===== src/rtl/rename_map.sv =====
// rename_map -- register rename map table for an N-wide rename stage.
//
// Every cycle up to N instructions are renamed together. Each lane that writes
// a non-zero architectural register takes one physical tag from the freelist.
// Lanes are accepted as an in-order prefix and stop at the first valid lane
// that cannot get a tag. Sources and stale tags are read from the speculative
// map. A source or stale tag is overridden by the new tag of the youngest
// accepted lower lane that writes the same architectural register.
// Architectural register 0 is never remapped.
//
// Optional feature macro: RENAME_RECOVER_EN
//   When defined, the block also keeps a committed map table. Retire writes go
//   into it. A flush copies it, together with that cycle's retire writes, into
//   the speculative table.
//
// Ports
//   clock, reset_n          rising-edge clock, asynchronous active-low reset
//   flush, ret_en,          (RENAME_RECOVER_EN only) recovery request and
//   ret_arch, ret_tag       retire-lane writes to the committed table
//   rn_valid, rn_dest_wr    per-lane instruction valid / writes a destination
//   rn_dest, rn_src1/2      per-lane architectural register indices
//   rn_stall                downstream full: rename nothing this cycle
//   free_reg, _valid        compacted freelist tags and their grant mask
//   dispatch_en             compacted tag request to the freelist
//   rn_accept               per-lane renamed-this-cycle flag
//   src1/src2/dest/stale_tag  per-lane renamed tags, all zero when not accepted

`ifndef N
`define N 2
`endif
`ifndef PHYS_REG_SZ_R10K
`define PHYS_REG_SZ_R10K 64
`endif

module rename_map #(
    parameter int N          = `N,
    parameter int ARCH_COUNT = 32,
    parameter int PR_COUNT   = `PHYS_REG_SZ_R10K,
    localparam int AW        = $clog2(ARCH_COUNT),
    localparam int TW        = $clog2(PR_COUNT)
) (
    input  logic                  clock,
    input  logic                  reset_n,
`ifdef RENAME_RECOVER_EN
    input  logic                  flush,
    input  logic [N-1:0]          ret_en,
    input  logic [N-1:0][AW-1:0]  ret_arch,
    input  logic [N-1:0][TW-1:0]  ret_tag,
`endif
    input  logic [N-1:0]          rn_valid,
    input  logic [N-1:0]          rn_dest_wr,
    input  logic [N-1:0][AW-1:0]  rn_dest,
    input  logic [N-1:0][AW-1:0]  rn_src1,
    input  logic [N-1:0][AW-1:0]  rn_src2,
    input  logic                  rn_stall,
    input  logic [N-1:0][TW-1:0]  free_reg,
    input  logic [N-1:0]          free_reg_valid,
    output logic [N-1:0]          dispatch_en,
    output logic [N-1:0]          rn_accept,
    output logic [N-1:0][TW-1:0]  src1_tag,
    output logic [N-1:0][TW-1:0]  src2_tag,
    output logic [N-1:0][TW-1:0]  dest_tag,
    output logic [N-1:0][TW-1:0]  stale_tag
);

    localparam int KW = (N > 1) ? $clog2(N) : 1;

    logic [TW-1:0] spec_q [ARCH_COUNT];
    logic [TW-1:0] spec_d [ARCH_COUNT];

    logic          flush_w;
    logic [N-1:0]  need_tag;   // lane consumes a freelist tag
    logic [N-1:0]  acc;
    logic [KW-1:0] kidx [N];   // position of the lane among requesting lanes
    int            nreq;

`ifdef RENAME_RECOVER_EN
    logic [TW-1:0] commit_q [ARCH_COUNT];
    logic [TW-1:0] commit_d [ARCH_COUNT];
    assign flush_w = flush;
`else
    assign flush_w = 1'b0;
`endif

    // Lane control. Requests count every eligible lane, whether or not it is
    // accepted. Acceptance stops at the first valid lane that fails. Invalid
    // lanes below a lane do not block it.
    always_comb begin
        logic active;
        logic ok;
        logic grant;
        active   = reset_n && !rn_stall && !flush_w;
        ok       = 1'b1;
        nreq     = 0;
        need_tag = '0;
        acc      = '0;
        for (int i = 0; i < N; i++) begin
            kidx[i]     = KW'(nreq);
            need_tag[i] = active && rn_valid[i] && rn_dest_wr[i] && (rn_dest[i] != '0);
            grant       = need_tag[i] ? free_reg_valid[kidx[i]] : 1'b1;
            acc[i]      = active && rn_valid[i] && ok && grant;
            if (rn_valid[i] && !acc[i])
                ok = 1'b0;
            if (need_tag[i])
                nreq = nreq + 1;
        end
        for (int k = 0; k < N; k++)
            dispatch_en[k] = (k < nreq);
    end

    assign rn_accept = acc;

    // Tag outputs with intra-group forwarding. The lanes are scanned in
    // ascending order, so the youngest lower writer has the last word.
    always_comb begin
        logic [TW-1:0] s1;
        logic [TW-1:0] s2;
        logic [TW-1:0] st;
        for (int i = 0; i < N; i++)
            dest_tag[i] = (acc[i] && need_tag[i]) ? free_reg[kidx[i]] : '0;
        for (int i = 0; i < N; i++) begin
            s1 = spec_q[rn_src1[i]];
            s2 = spec_q[rn_src2[i]];
            st = spec_q[rn_dest[i]];
            for (int j = 0; j < i; j++) begin
                if (acc[j] && need_tag[j]) begin
                    if (rn_dest[j] == rn_src1[i]) s1 = dest_tag[j];
                    if (rn_dest[j] == rn_src2[i]) s2 = dest_tag[j];
                    if (rn_dest[j] == rn_dest[i]) st = dest_tag[j];
                end
            end
            src1_tag[i]  = (acc[i] && rn_src1[i] != '0) ? s1 : '0;
            src2_tag[i]  = (acc[i] && rn_src2[i] != '0) ? s2 : '0;
            // A stale tag only has a meaning for lanes that take a new mapping.
            stale_tag[i] = (acc[i] && need_tag[i]) ? st : '0;
        end
    end

    // Next-state tables. The writes are applied in lane order, so the
    // highest-indexed write to an entry wins.
    always_comb begin
`ifdef RENAME_RECOVER_EN
        commit_d = commit_q;
        for (int r = 0; r < N; r++)
            if (ret_en[r] && ret_arch[r] != '0)
                commit_d[ret_arch[r]] = ret_tag[r];
`endif
        spec_d = spec_q;
        for (int i = 0; i < N; i++)
            if (acc[i] && need_tag[i])
                spec_d[rn_dest[i]] = dest_tag[i];
`ifdef RENAME_RECOVER_EN
        if (flush_w)
            spec_d = commit_d;
`endif
    end

    always_ff @(posedge clock or negedge reset_n) begin
        if (!reset_n) begin
            for (int a = 0; a < ARCH_COUNT; a++)
                spec_q[a] <= TW'(a);
        end else begin
            spec_q <= spec_d;
        end
    end

`ifdef RENAME_RECOVER_EN
    always_ff @(posedge clock or negedge reset_n) begin
        if (!reset_n) begin
            for (int a = 0; a < ARCH_COUNT; a++)
                commit_q[a] <= TW'(a);
        end else begin
            commit_q <= commit_d;
        end
    end
`endif

endmodule


===== config.mk =====
export PLATFORM = ihp-sg13g2
export DESIGN_NAME = rename_map
export DESIGN_NICKNAME = d
export VERILOG_FILES = /design/src/rtl/rename_map.sv
export SDC_FILE = /design/constraint.sdc
export NUM_CORES = 1
export LEC_CHECK = 0
export BUFFER_PORTS_ARGS = -buffer_cell sg13g2_buf_1
export CAP_MARGIN = 30
export CORE_AREA = 25 25 267 270
export CTS_CLUSTER_SIZE = 8
export DETAILED_ROUTE_END_ITERATION = 6
export DIE_AREA = 0 0 292 295
export PLACE_DENSITY = 0.83
export SLEW_MARGIN = 20
export SYNTH_ARGS = -nofsm -noshare
export SYNTH_HDL_FRONTEND = slang
export SYNTH_SLANG_ARGS = --single-unit

===== constraint.sdc =====
create_clock -name clock -period 1.8 [get_ports clock]
set_input_delay 0.09 -clock clock [delete_from_list [all_inputs] [get_ports clock]]
set_output_delay 0.09 -clock clock [all_outputs]
set_load 0.01 [all_outputs]

==> flow_metrics.env, run 1 <==
export IMPL_h_tree_depth=5
export IMPL_cp_arrival_ns=1.75
export IMPL_yosysUniqueCellTypes=39
export IMPL_tns_ns=-0.0472
export IMPL_status="finished, violations left"
export IMPL_clockBufferDepth=3
export IMPL_hold_viol=0
export IMPL_critical_path_class="reg -> out"
export IMPL_wl_per_cell_microns=53.5
export IMPL_maxSlewViolCount=0
export IMPL_wirelength_mm=122
export IMPL_syn_inst=2132
export IMPL_final_nets=2336
export IMPL_yosysWarnings=1
export IMPL_synthTopCellsByArea="mux4_1, dfrbpq_1, mux2_1"
export IMPL_route_detailed_drc=0
export IMPL_cap_violations=0
export IMPL_layout_common_cells="buf_1, mux2_1, mux4_1, nand2_1, dfrbpq_1"
export IMPL_vias_per_cell=9.06
export IMPL_timing_rr_start="spec_q[177]"
export IMPL_wl_metal3_mm=49.3
export IMPL_wl_metal2_mm=44.3
export IMPL_reg_top3="spec_q (186)"
export IMPL_drtIter0Drc=3141
export IMPL_maxSlewHeadroom_pct=74.6
export IMPL_num_antenna_cells=0
export IMPL_clock_sinks=186
export IMPL_timing_final_crit_share_pct=102
export IMPL_grtUsageTotal_pct=18.1
export IMPL_grt_setup_unrepaired="yes"
export IMPL_overflow=0
export IMPL_ys_flop_type="dfrbpq_1"
export IMPL_nFillCells=2527
export IMPL_p_leak_nw=1490
export IMPL_comb_power_share_pct=21.2
export IMPL_netlist_area_sq_mm=0.0370
export IMPL_fp_dieArea_sq_mm=0.0861
export IMPL_skew_ns=0
export IMPL_metal3_usage_pct=26.7
export IMPL_worst_slew_pin_slew_ns=0.637
export IMPL_grt_metal4_usage_pct=5.99
export IMPL_start_kind="register"
export IMPL_required_ns=1.71
export IMPL_grt_pass1_vias=19100
export IMPL_switching_share_pct=24.4
export IMPL_hold_worst_slack_ns=0.0752
export IMPL_fin_crit_ns=1.84
export IMPL_r2r_slack_ns=1.02
export IMPL_whs_path_depth=3
export IMPL_regMostFlops="spec_q"
export IMPL_worst_r2r_endpoint="spec_q[177]"
export IMPL_busiest_layer="Metal2"
export IMPL_initial_utilization_pct=63.4
export IMPL_ant_nets=0
export IMPL_min_delay_worst_endpoint="spec_q[45]"
export IMPL_tap_cell_count=0
export IMPL_setup_viol=2
export IMPL_use_metal2_pct=39.2
export IMPL_pin_count=103
export IMPL_layout_drive_gt1_share_pct=12.8
export IMPL_antenna_found_initial=0
export IMPL_syn_nets=2183
export IMPL_min_from="free_reg[9]"
export IMPL_dp_hpwl_mm=95.8
export IMPL_ys_seq_elements=186
export IMPL_insertion_delay_ns=0.39
export IMPL_largest_register_ff_count=186
export IMPL_io_buffer_count=102
export IMPL_die_x_microns=292
export IMPL_mostFrequentLayoutCell="buf_1"
export IMPL_cts_clk_slew_worst_paths_ns=0.03
export IMPL_syn2layout_area_growth_pct=6.81
export IMPL_power_density_mw_per_mm2=336
export IMPL_switchingPower_w=0.00323
export IMPL_fmax_mhz=543
export IMPL_end_kind="output port"
export IMPL_clock_root_buffer="buf_8"
export IMPL_cts_buffers=49
export IMPL_rows=64
export IMPL_clkPwrFrac_pct=30.9
export IMPL_syn_area_per_cell_sq_um=17.4
export IMPL_fanout_violations=1
export IMPL_vias=20700
export IMPL_grt_pass1_wl_mm=169
export IMPL_drt_first_pass_iters=6
export IMPL_cts_tree="done"
export IMPL_core_area_sq_mm=0.0584
export IMPL_p_int_w=0.0100
export IMPL_seqPwrFrac_pct=47.8
export IMPL_critPathMaxFanout=3
export IMPL_yosysSeqAreaShare_pct=24.6
export IMPL_violations="max-fanout violations, negative setup slack"
export IMPL_synth_top_area_share_pct=25.2
export IMPL_worst_r2r_cell_count=3
export IMPL_cts_hold_buf=0
export IMPL_hp_class="in -> reg"
export IMPL_netlist_top_cell_by_area="mux4_1"
export IMPL_setup_ws_ns=-0.0421
export IMPL_peakVddDrop_mv=4.63
export IMPL_grt_max_degree=17
export IMPL_chipHeight_microns=295
export IMPL_dr_wl_metal4_mm=22.3
export IMPL_gp_congestion=0.772
## synthesized netlist by cell type, types with 31 or more instances
cell,count
mux2_1,339
buf_1,267
mux4_1,245
dfrbpq_1,186
nand2_1,143
o21ai_1,132
nor2_1,108
a21oi_1,94
buf_2,91
inv_1,78
buf_4,54
nand3_1,41
nor2b_1,39
nor3_1,37
a221oi_1,36
nand2b_1,36
a22oi_1,31
## logic make-up (layout without fill, tap and decap cells)
logic type	after synthesis	count (layout)	share of synthesized area (%)
AOI/OAI and AO/OA	316	316	8.67
muxes	584	584	41.8
and+or+nand+nor	520	520	12.3
buffers and inverters	511	668	12.0
DFF	186	186	24.6
xor gates and xnor gates	15	15	0.588
## layout make-up
class / count / area [sq um] / share of cell area, %
multi-input combinational: 1435 / 23500 / 59.5
sequential: 186 / 9200 / 23.3
timing repair buffer: 532 / 4780 / 12.1
clock buffer: 49 / 1500 / 3.80
inverter: 81 / 488 / 1.23
clock inverter: 6 / 32.7 / 0.0826
## worst max path at each step
stage,from,to,cells past startpoint
floorplan,rn_dest[7],spec_q[95],13
CTS,spec_q[38],src2_tag[8],7
finish,spec_q[44],src2_tag[8],7
global placement,rn_dest[1],spec_q[150],11
detailed placement,rn_dest[1],spec_q[150],11
global route,spec_q[44],src2_tag[8],7
## power groups by stage
stage / Clock (W) / Combinational, W / Sequential (W)
floorplan: 0 / 0.00212 / 0.00603
global placement: 0 / 0.00259 / 0.00633
detailed placement: 0 / 0.00265 / 0.00634
CTS: 0.00408 / 0.00268 / 0.00630
global route: 0.00427 / 0.00286 / 0.00635
finish: 0.00411 / 0.00282 / 0.00635
## metal layers
metal,part of all wire (%),vias to the layer above
Metal1,-,8407
Metal4,18,408
Metal5,5.3,-
Metal2,36,9485
Metal3,40,2443
## through the flow
| step | instances | power [W] | instance area [sq um] | setup WS, ns | util (%) |
|---|---|---|---|---|---|
| 6_report | 2289 | 0.0133 | 39500 | -0.0421 | 67.7 |
| 5_1_grt | 2289 | 0.0135 | 39500 | -0.0774 | 67.7 |
| 3_3_place_gp | 2228 | 0.00891 | 37700 | -0.0654 | 64.5 |
| 3_5_place_dp | 2228 | 0.00899 | 37700 | -0.177 | 64.5 |
| 4_1_cts | 2283 | 0.0131 | 39300 | -0.0145 | 67.2 |
| 2_1_floorplan | 2132 | 0.00815 | 37000 | 0.357 | - |
## worst max-delay path, stage by stage (launching register included)
cell	delay (ns)
dfrbpq_2	0.21
mux4_1	0.19
nand2_2	0.04
o21ai_1	0.12
a221oi_1	0.26
nand4_1	0.25
a21o_1	0.20
buf_2	0.10
## timing repair
item / CTS / global route
pin swaps: 4 / 13
setup buffers: 0 / 6
setup endpoints to repair: 6 / 32
resized for setup: 11 / 89
(Power assumes the default switching activity.)
==> inputs of run 2 (changes only) <==
--- a/config.mk
+++ b/config.mk
@@ -7,10 +7,10 @@
 export LEC_CHECK = 0
 export BUFFER_PORTS_ARGS = -buffer_cell sg13g2_buf_1
 export CAP_MARGIN = 30
-export CORE_AREA = 25 25 267 270
+export CORE_AREA = 24 24 266 269
 export CTS_CLUSTER_SIZE = 8
 export DETAILED_ROUTE_END_ITERATION = 6
-export DIE_AREA = 0 0 292 295
+export DIE_AREA = 0 0 290 293
 export PLACE_DENSITY = 0.83
 export SLEW_MARGIN = 20
 export SYNTH_ARGS = -nofsm -noshare
==> flow_metrics.env, run 2 (synthesis results as in run 1) <==
export IMPL_cp_cell_sequence="inv_1 -> mux4_1 -> a22oi_1 -> nand4_1 -> nor2b_1 -> nor3_1 -> buf_1"
export IMPL_seq_area_sq_mm=0.00923
export IMPL_worst_slew_pin_slew_ns=0.543
export IMPL_layout_common_cells="buf_1, mux2_1, mux4_1, nand2_1, o21ai_1"
export IMPL_grt_pass1_vias=19600
export IMPL_hp_class="in -> reg"
export IMPL_insertion_delay_ns=0.38
export IMPL_grt_max_degree=17
export IMPL_cp_arrival_ns=1.76
export IMPL_maxSlewViolCount=0
export IMPL_wirelength_mm=130
export IMPL_hold_worst_slack_ns=0.0588
export IMPL_start_kind="register"
export IMPL_required_ns=1.71
export IMPL_clock_root_buffer="buf_8"
export IMPL_min_from="free_reg[7]"
export IMPL_chipHeight_microns=293
export IMPL_violations="max-fanout violations, negative setup slack"
export IMPL_status="finished, violations left"
export IMPL_p_leak_nw=1480
export IMPL_startpoint="spec_q[156]"
export IMPL_tap_cell_count=0
export IMPL_skew_ns=0
export IMPL_initial_utilization_pct=63.2
export IMPL_wl_per_cell_microns=55.3
export IMPL_pin_count=103
export IMPL_clockBufferDepth=3
export IMPL_cts_hold_buf=0
export IMPL_clock_sinks=186
export IMPL_reg_top3="spec_q (186)"
export IMPL_end_kind="output port"
export IMPL_io_buffer_count=102
export IMPL_die_x_microns=290
export IMPL_syn2layout_area_growth_pct=8.48
export IMPL_power_w=0.0135
export IMPL_cts_buffers=49
export IMPL_vias=21500
export IMPL_fin_crit_ns=1.85
export IMPL_slowest_stage="nand4_1"
export IMPL_antenna_found_initial=0
export IMPL_vias_per_cell=9.15
export IMPL_gp_congestion=0.754
export IMPL_overflow=0
export IMPL_cts_clk_slew_worst_paths_ns=0.04
export IMPL_dp_cells=2255
export IMPL_hold_viol=0
export IMPL_cts_tree="done"
export IMPL_grtUsageTotal_pct=19.2
export IMPL_ant_nets=0
export IMPL_multi_input_area_sq_mm=0.0235
export IMPL_mostFrequentLayoutCell="buf_1"
export IMPL_critPathMaxFanout=4
export IMPL_fmax_mhz=541
export IMPL_drtIter0Drc=3225
export IMPL_layout_cells_non_filler=2353
export IMPL_regMostFlops="spec_q"
export IMPL_rows=64
export IMPL_power_density_mw_per_mm2=336
export IMPL_tns_ns=-0.181
export IMPL_fp_dieArea_sq_mm=0.0850
export IMPL_layout_drive_gt1_share_pct=14.4
export IMPL_largest_register_ff_count=186
export IMPL_core_area_sq_mm=0.0585
export IMPL_timing_final_crit_share_pct=103
export IMPL_timing_rr_start="spec_q[102]"
export IMPL_setup_viol=6
export IMPL_path_buf_inv=2
export IMPL_setup_ws_ns=-0.0487
export IMPL_nFillCells=2425
export IMPL_h_tree_depth=5
export IMPL_grt_setup_unrepaired="yes"
export IMPL_drt_first_pass_iters=5
export IMPL_critical_path_class="reg -> out"
export IMPL_maxSlewHeadroom_pct=78.4
export IMPL_cp_top_family="simple AND/OR/NAND/NOR gates"
export IMPL_postLayoutCoreUtil_pct=68.6
export IMPL_peakVddDrop_mv=7.00
export IMPL_final_nets=2400
export IMPL_num_antenna_cells=0
export IMPL_dp_hpwl_mm=98.4
export IMPL_cap_violations=0
export IMPL_worst_path_largest_cell_delay_ns=0.29
export IMPL_grt_pass1_wl_mm=177
export IMPL_route_detailed_drc=0
export IMPL_fanout_violations=1
[run 2: cell count changes in the layout (fill, tap and decap cells not counted), moves of 9 or more]
cell	before	now
buf_1	379	404
inv_2	16	6
buf_4	32	41
buf_2	89	118
dfrbpq_2	49	63
dfrbpq_1	137	123
[run 2: layer usage]
layer / up-vias / wire length [microns] / GRT usage [%]
Metal1: 8518 / - / -
Metal3: 2759 / 53100 / 28.8
Metal5: - / 6090 / 2.04
Metal4: 493 / 25900 / 7.57
Metal2: 9749 / 45100 / 40.2
[run 2: area by class of cell]
class / count / share of cell area [%]
multi-input combinational: 1435 / 58.6
sequential: 186 / 23.0
timing repair buffer: 596 / 13.4
clock buffer: 49 / 3.75
inverter: 81 / 1.24
clock inverter: 6 / 0.0813
[run 2: worst paths after layout]
kind / to / slack, ns / depth (start not counted)
max: stale_tag[6] / -0.05 / 7
min: spec_q[37] / 0.06 / 3
max reg2reg: spec_q[102] / 0.99 / 3
min reg2reg: spec_q[84] / 0.40 / 3
max in group asynchronous: spec_q[10] / 0.49 / 7
min in group asynchronous: spec_q[131] / 0.22 / 3
[run 2: repair_timing]
item,4_1_cts,5_1_grt
gates resized for setup,47,72
pin swaps,10,13
cloned,0,0
endpoints found under the hold margin,0,0
endpoints found under the setup margin,12,26
setup buffers,20,24
[run 2: metrics by stage]
stage	worst slack, ns	cell area, sq um
after floorplan	0.357	37000
after global placement	-0.0944	38000
after detailed placement	-0.133	38000
after CTS	-0.0554	39800
after global routing	-0.0973	40200
final	-0.0487	40200
[run 2: worst min-delay path, stage by stage]
cell and delay, ns:
buf_1 0.06, a21o_1 0.13, mux2_1 0.12
[run 2: power breakdown]
part | total, W | switching (W) | internal, W
combinational | 0.00294 | 0.00149 | 0.00145
clock | 0.00419 | 0.00154 | 0.00265
sequential | 0.00635 | 0.000384 | 0.00597
==> inputs of run 3 (changes only) <==
--- a/config.mk
+++ b/config.mk
@@ -7,11 +7,12 @@
 export LEC_CHECK = 0
 export BUFFER_PORTS_ARGS = -buffer_cell sg13g2_buf_1
 export CAP_MARGIN = 30
-export CORE_AREA = 24 24 266 269
+export CORE_AREA = 24 24 264 267
+export CTS_BUF_LIST = sg13g2_buf_4
 export CTS_CLUSTER_SIZE = 8
 export DETAILED_ROUTE_END_ITERATION = 6
-export DIE_AREA = 0 0 290 293
-export PLACE_DENSITY = 0.83
+export DIE_AREA = 0 0 288 291
+export PLACE_DENSITY = 0.84
 export SLEW_MARGIN = 20
 export SYNTH_ARGS = -nofsm -noshare
 export SYNTH_HDL_FRONTEND = slang
==> flow_metrics.env, run 3 (synthesis results as in run 1) <==
export IMPL_pin_count=103
export IMPL_nFillCells=2227
export IMPL_end_kind="output port"
export IMPL_fanout_violations=1
export IMPL_setup_ws_ns=-0.189
export IMPL_start_kind="register"
export IMPL_worst_r2r_endpoint="spec_q[104]"
export IMPL_maxSlewViolCount=0
export IMPL_fin_crit_ns=1.99
export IMPL_maxSlewHeadroom_pct=80.3
export IMPL_drtIter0Drc=4175
export IMPL_timing_rr_start="spec_q[104]"
export IMPL_overflow=0
export IMPL_h_tree_depth=5
export IMPL_timing_final_crit_share_pct=111
export IMPL_grt_max_degree=17
export IMPL_power_density_mw_per_mm2=288
export IMPL_clock_sinks=186
export IMPL_vias=23000
export IMPL_chipHeight_microns=291
export IMPL_cp_arrival_ns=1.90
export IMPL_regMostFlops="spec_q"
export IMPL_num_antenna_cells=0
export IMPL_cts_tree="done"
export IMPL_layout_common_cells="buf_1, mux2_1, mux4_1, nand2_1, dfrbpq_2"
export IMPL_initial_utilization_pct=64.8
export IMPL_wl_per_cell_microns=57.0
export IMPL_worst_slew_pin_slew_ns=0.495
export IMPL_core_area_sq_mm=0.0572
export IMPL_die_x_microns=288
export IMPL_drt_first_pass_iters=6
export IMPL_syn2layout_area_growth_pct=9.16
export IMPL_cts_clk_slew_worst_paths_ns=0.05
export IMPL_cap_violations=0
export IMPL_ant_nets=0
export IMPL_hold_viol=0
export IMPL_insertion_delay_ns=0.42
export IMPL_reg_top3="spec_q (186)"
export IMPL_startpoint="spec_q[80]"
export IMPL_hp_class="in -> reg"
export IMPL_skew_ns=0
export IMPL_grt_setup_unrepaired="yes"
export IMPL_grtUsageTotal_pct=19.4
export IMPL_tns_ns=-1.08
export IMPL_dp_hpwl_mm=99.3
export IMPL_crit_path_end="src2_tag[8]"
export IMPL_clockBufferDepth=3
export IMPL_rows=63
export IMPL_status="finished, violations left"
export IMPL_violations="max-fanout violations, negative setup slack"
export IMPL_critPathMaxFanout=7
export IMPL_hold_worst_slack_ns=0.0401
export IMPL_io_buffer_count=102
export IMPL_largest_register_ff_count=186
export IMPL_power_w=0.0116
export IMPL_fp_dieArea_sq_mm=0.0838
export IMPL_layout_drive_gt1_share_pct=19.8
export IMPL_grt_pass1_wl_mm=179
export IMPL_cts_buffers=49
export IMPL_fmax_mhz=503
export IMPL_grt_pass1_vias=19800
export IMPL_wirelength_mm=137
export IMPL_dp_slack_ns=-0.0467
export IMPL_r2r_slack_ns=0.94
export IMPL_antenna_found_initial=1
export IMPL_p_leak_nw=1390
export IMPL_gp_congestion=0.784
export IMPL_final_nets=2458
export IMPL_setup_viol=15
export IMPL_mostFrequentLayoutCell="buf_1"
export IMPL_clock_root_buffer="buf_4"
export IMPL_peakVddDrop_mv=7.11
export IMPL_vias_per_cell=9.55
export IMPL_critical_path_class="reg -> out"
export IMPL_worst_r2r_cell_count=3
export IMPL_route_detailed_drc=0
export IMPL_required_ns=1.71
export IMPL_tap_cell_count=0
run 3: cell types whose count changed in the layout (fill, tap and decap cells not counted), moves of 7 or more:
cell      delta
a21oi_1      -9
a21oi_2      +9
buf_1       +24
buf_16      -16
buf_2       +14
buf_4       +52
buf_8       -17
dfrbpq_1    -70
dfrbpq_2    +70
inv_1       -12
inv_2       +10
nor3_1       -7
nor3_2       +7
run 3: routing by layer:
| metal | global-route usage (%) | wire length, microns | up-vias | share of wire (%) |
|---|---|---|---|---|
| Metal5 | 1.29 | 7180 | - | 5.2 |
| Metal4 | 7.18 | 30200 | 834 | 22 |
| Metal3 | 29.1 | 53100 | 3254 | 39 |
| Metal2 | 41.8 | 46900 | 10300 | 34 |
| Metal1 | - | - | 8634 | - |
run 3: report_power, final:
part	internal (W)	switching, W
sequential	0.00597	0.000393
combinational	0.00150	0.00158
clock	0.00101	0.00115
total	0.00849	0.00313
run 3: worst min path at each step:
stage	startpoint	endpoint	slack, ns	depth (start not counted)
floorplan	reset_n	spec_q[0]	0.19	0
global placement	spec_q[84]	spec_q[84]	0.39	3
detailed placement	spec_q[84]	spec_q[84]	0.40	3
CTS	reset_n	spec_q[74]	0.01	2
global route	free_reg[10]	spec_q[64]	0.03	4
finish	free_reg[10]	spec_q[58]	0.04	4
run 3: through the flow:
step           utilization (%)  instance area [sq um]  instances
3_5_place_dp              67.0                  38300       2282
5_1_grt                   70.7                  40400       2411
6_report                  70.7                  40400       2411
4_1_cts                   69.2                  39500       2364
3_3_place_gp              67.0                  38300       2282
2_1_floorplan                -                  37000       2132
run 3: critical path: stages, from the launching register on:
cell and delay (ns):
dfrbpq_1 0.29, mux4_1 0.30, a221oi_1 0.31, nand4_1 0.30, a21o_1 0.18, buf_2 0.09
run 3: what timing repair did:
item / 4_1_cts / 5_1_grt
setup buffers: 27 / 48
pin swaps: 12 / 28
setup endpoints to repair: 21 / 33
resized for setup: 97 / 163
hold endpoints to repair: 0 / 1
hold buffers: 0 / 1
cloned: 0 / 0
run 3: final cells by class:
class	count	area (sq um)	area share [%]
timing repair buffer	654	6110	15.1
inverter	81	526	1.30
clock inverter	6	32.7	0.0808
sequential	186	9350	23.1
multi-input combinational	1435	23700	58.6
clock buffer	49	711	1.76
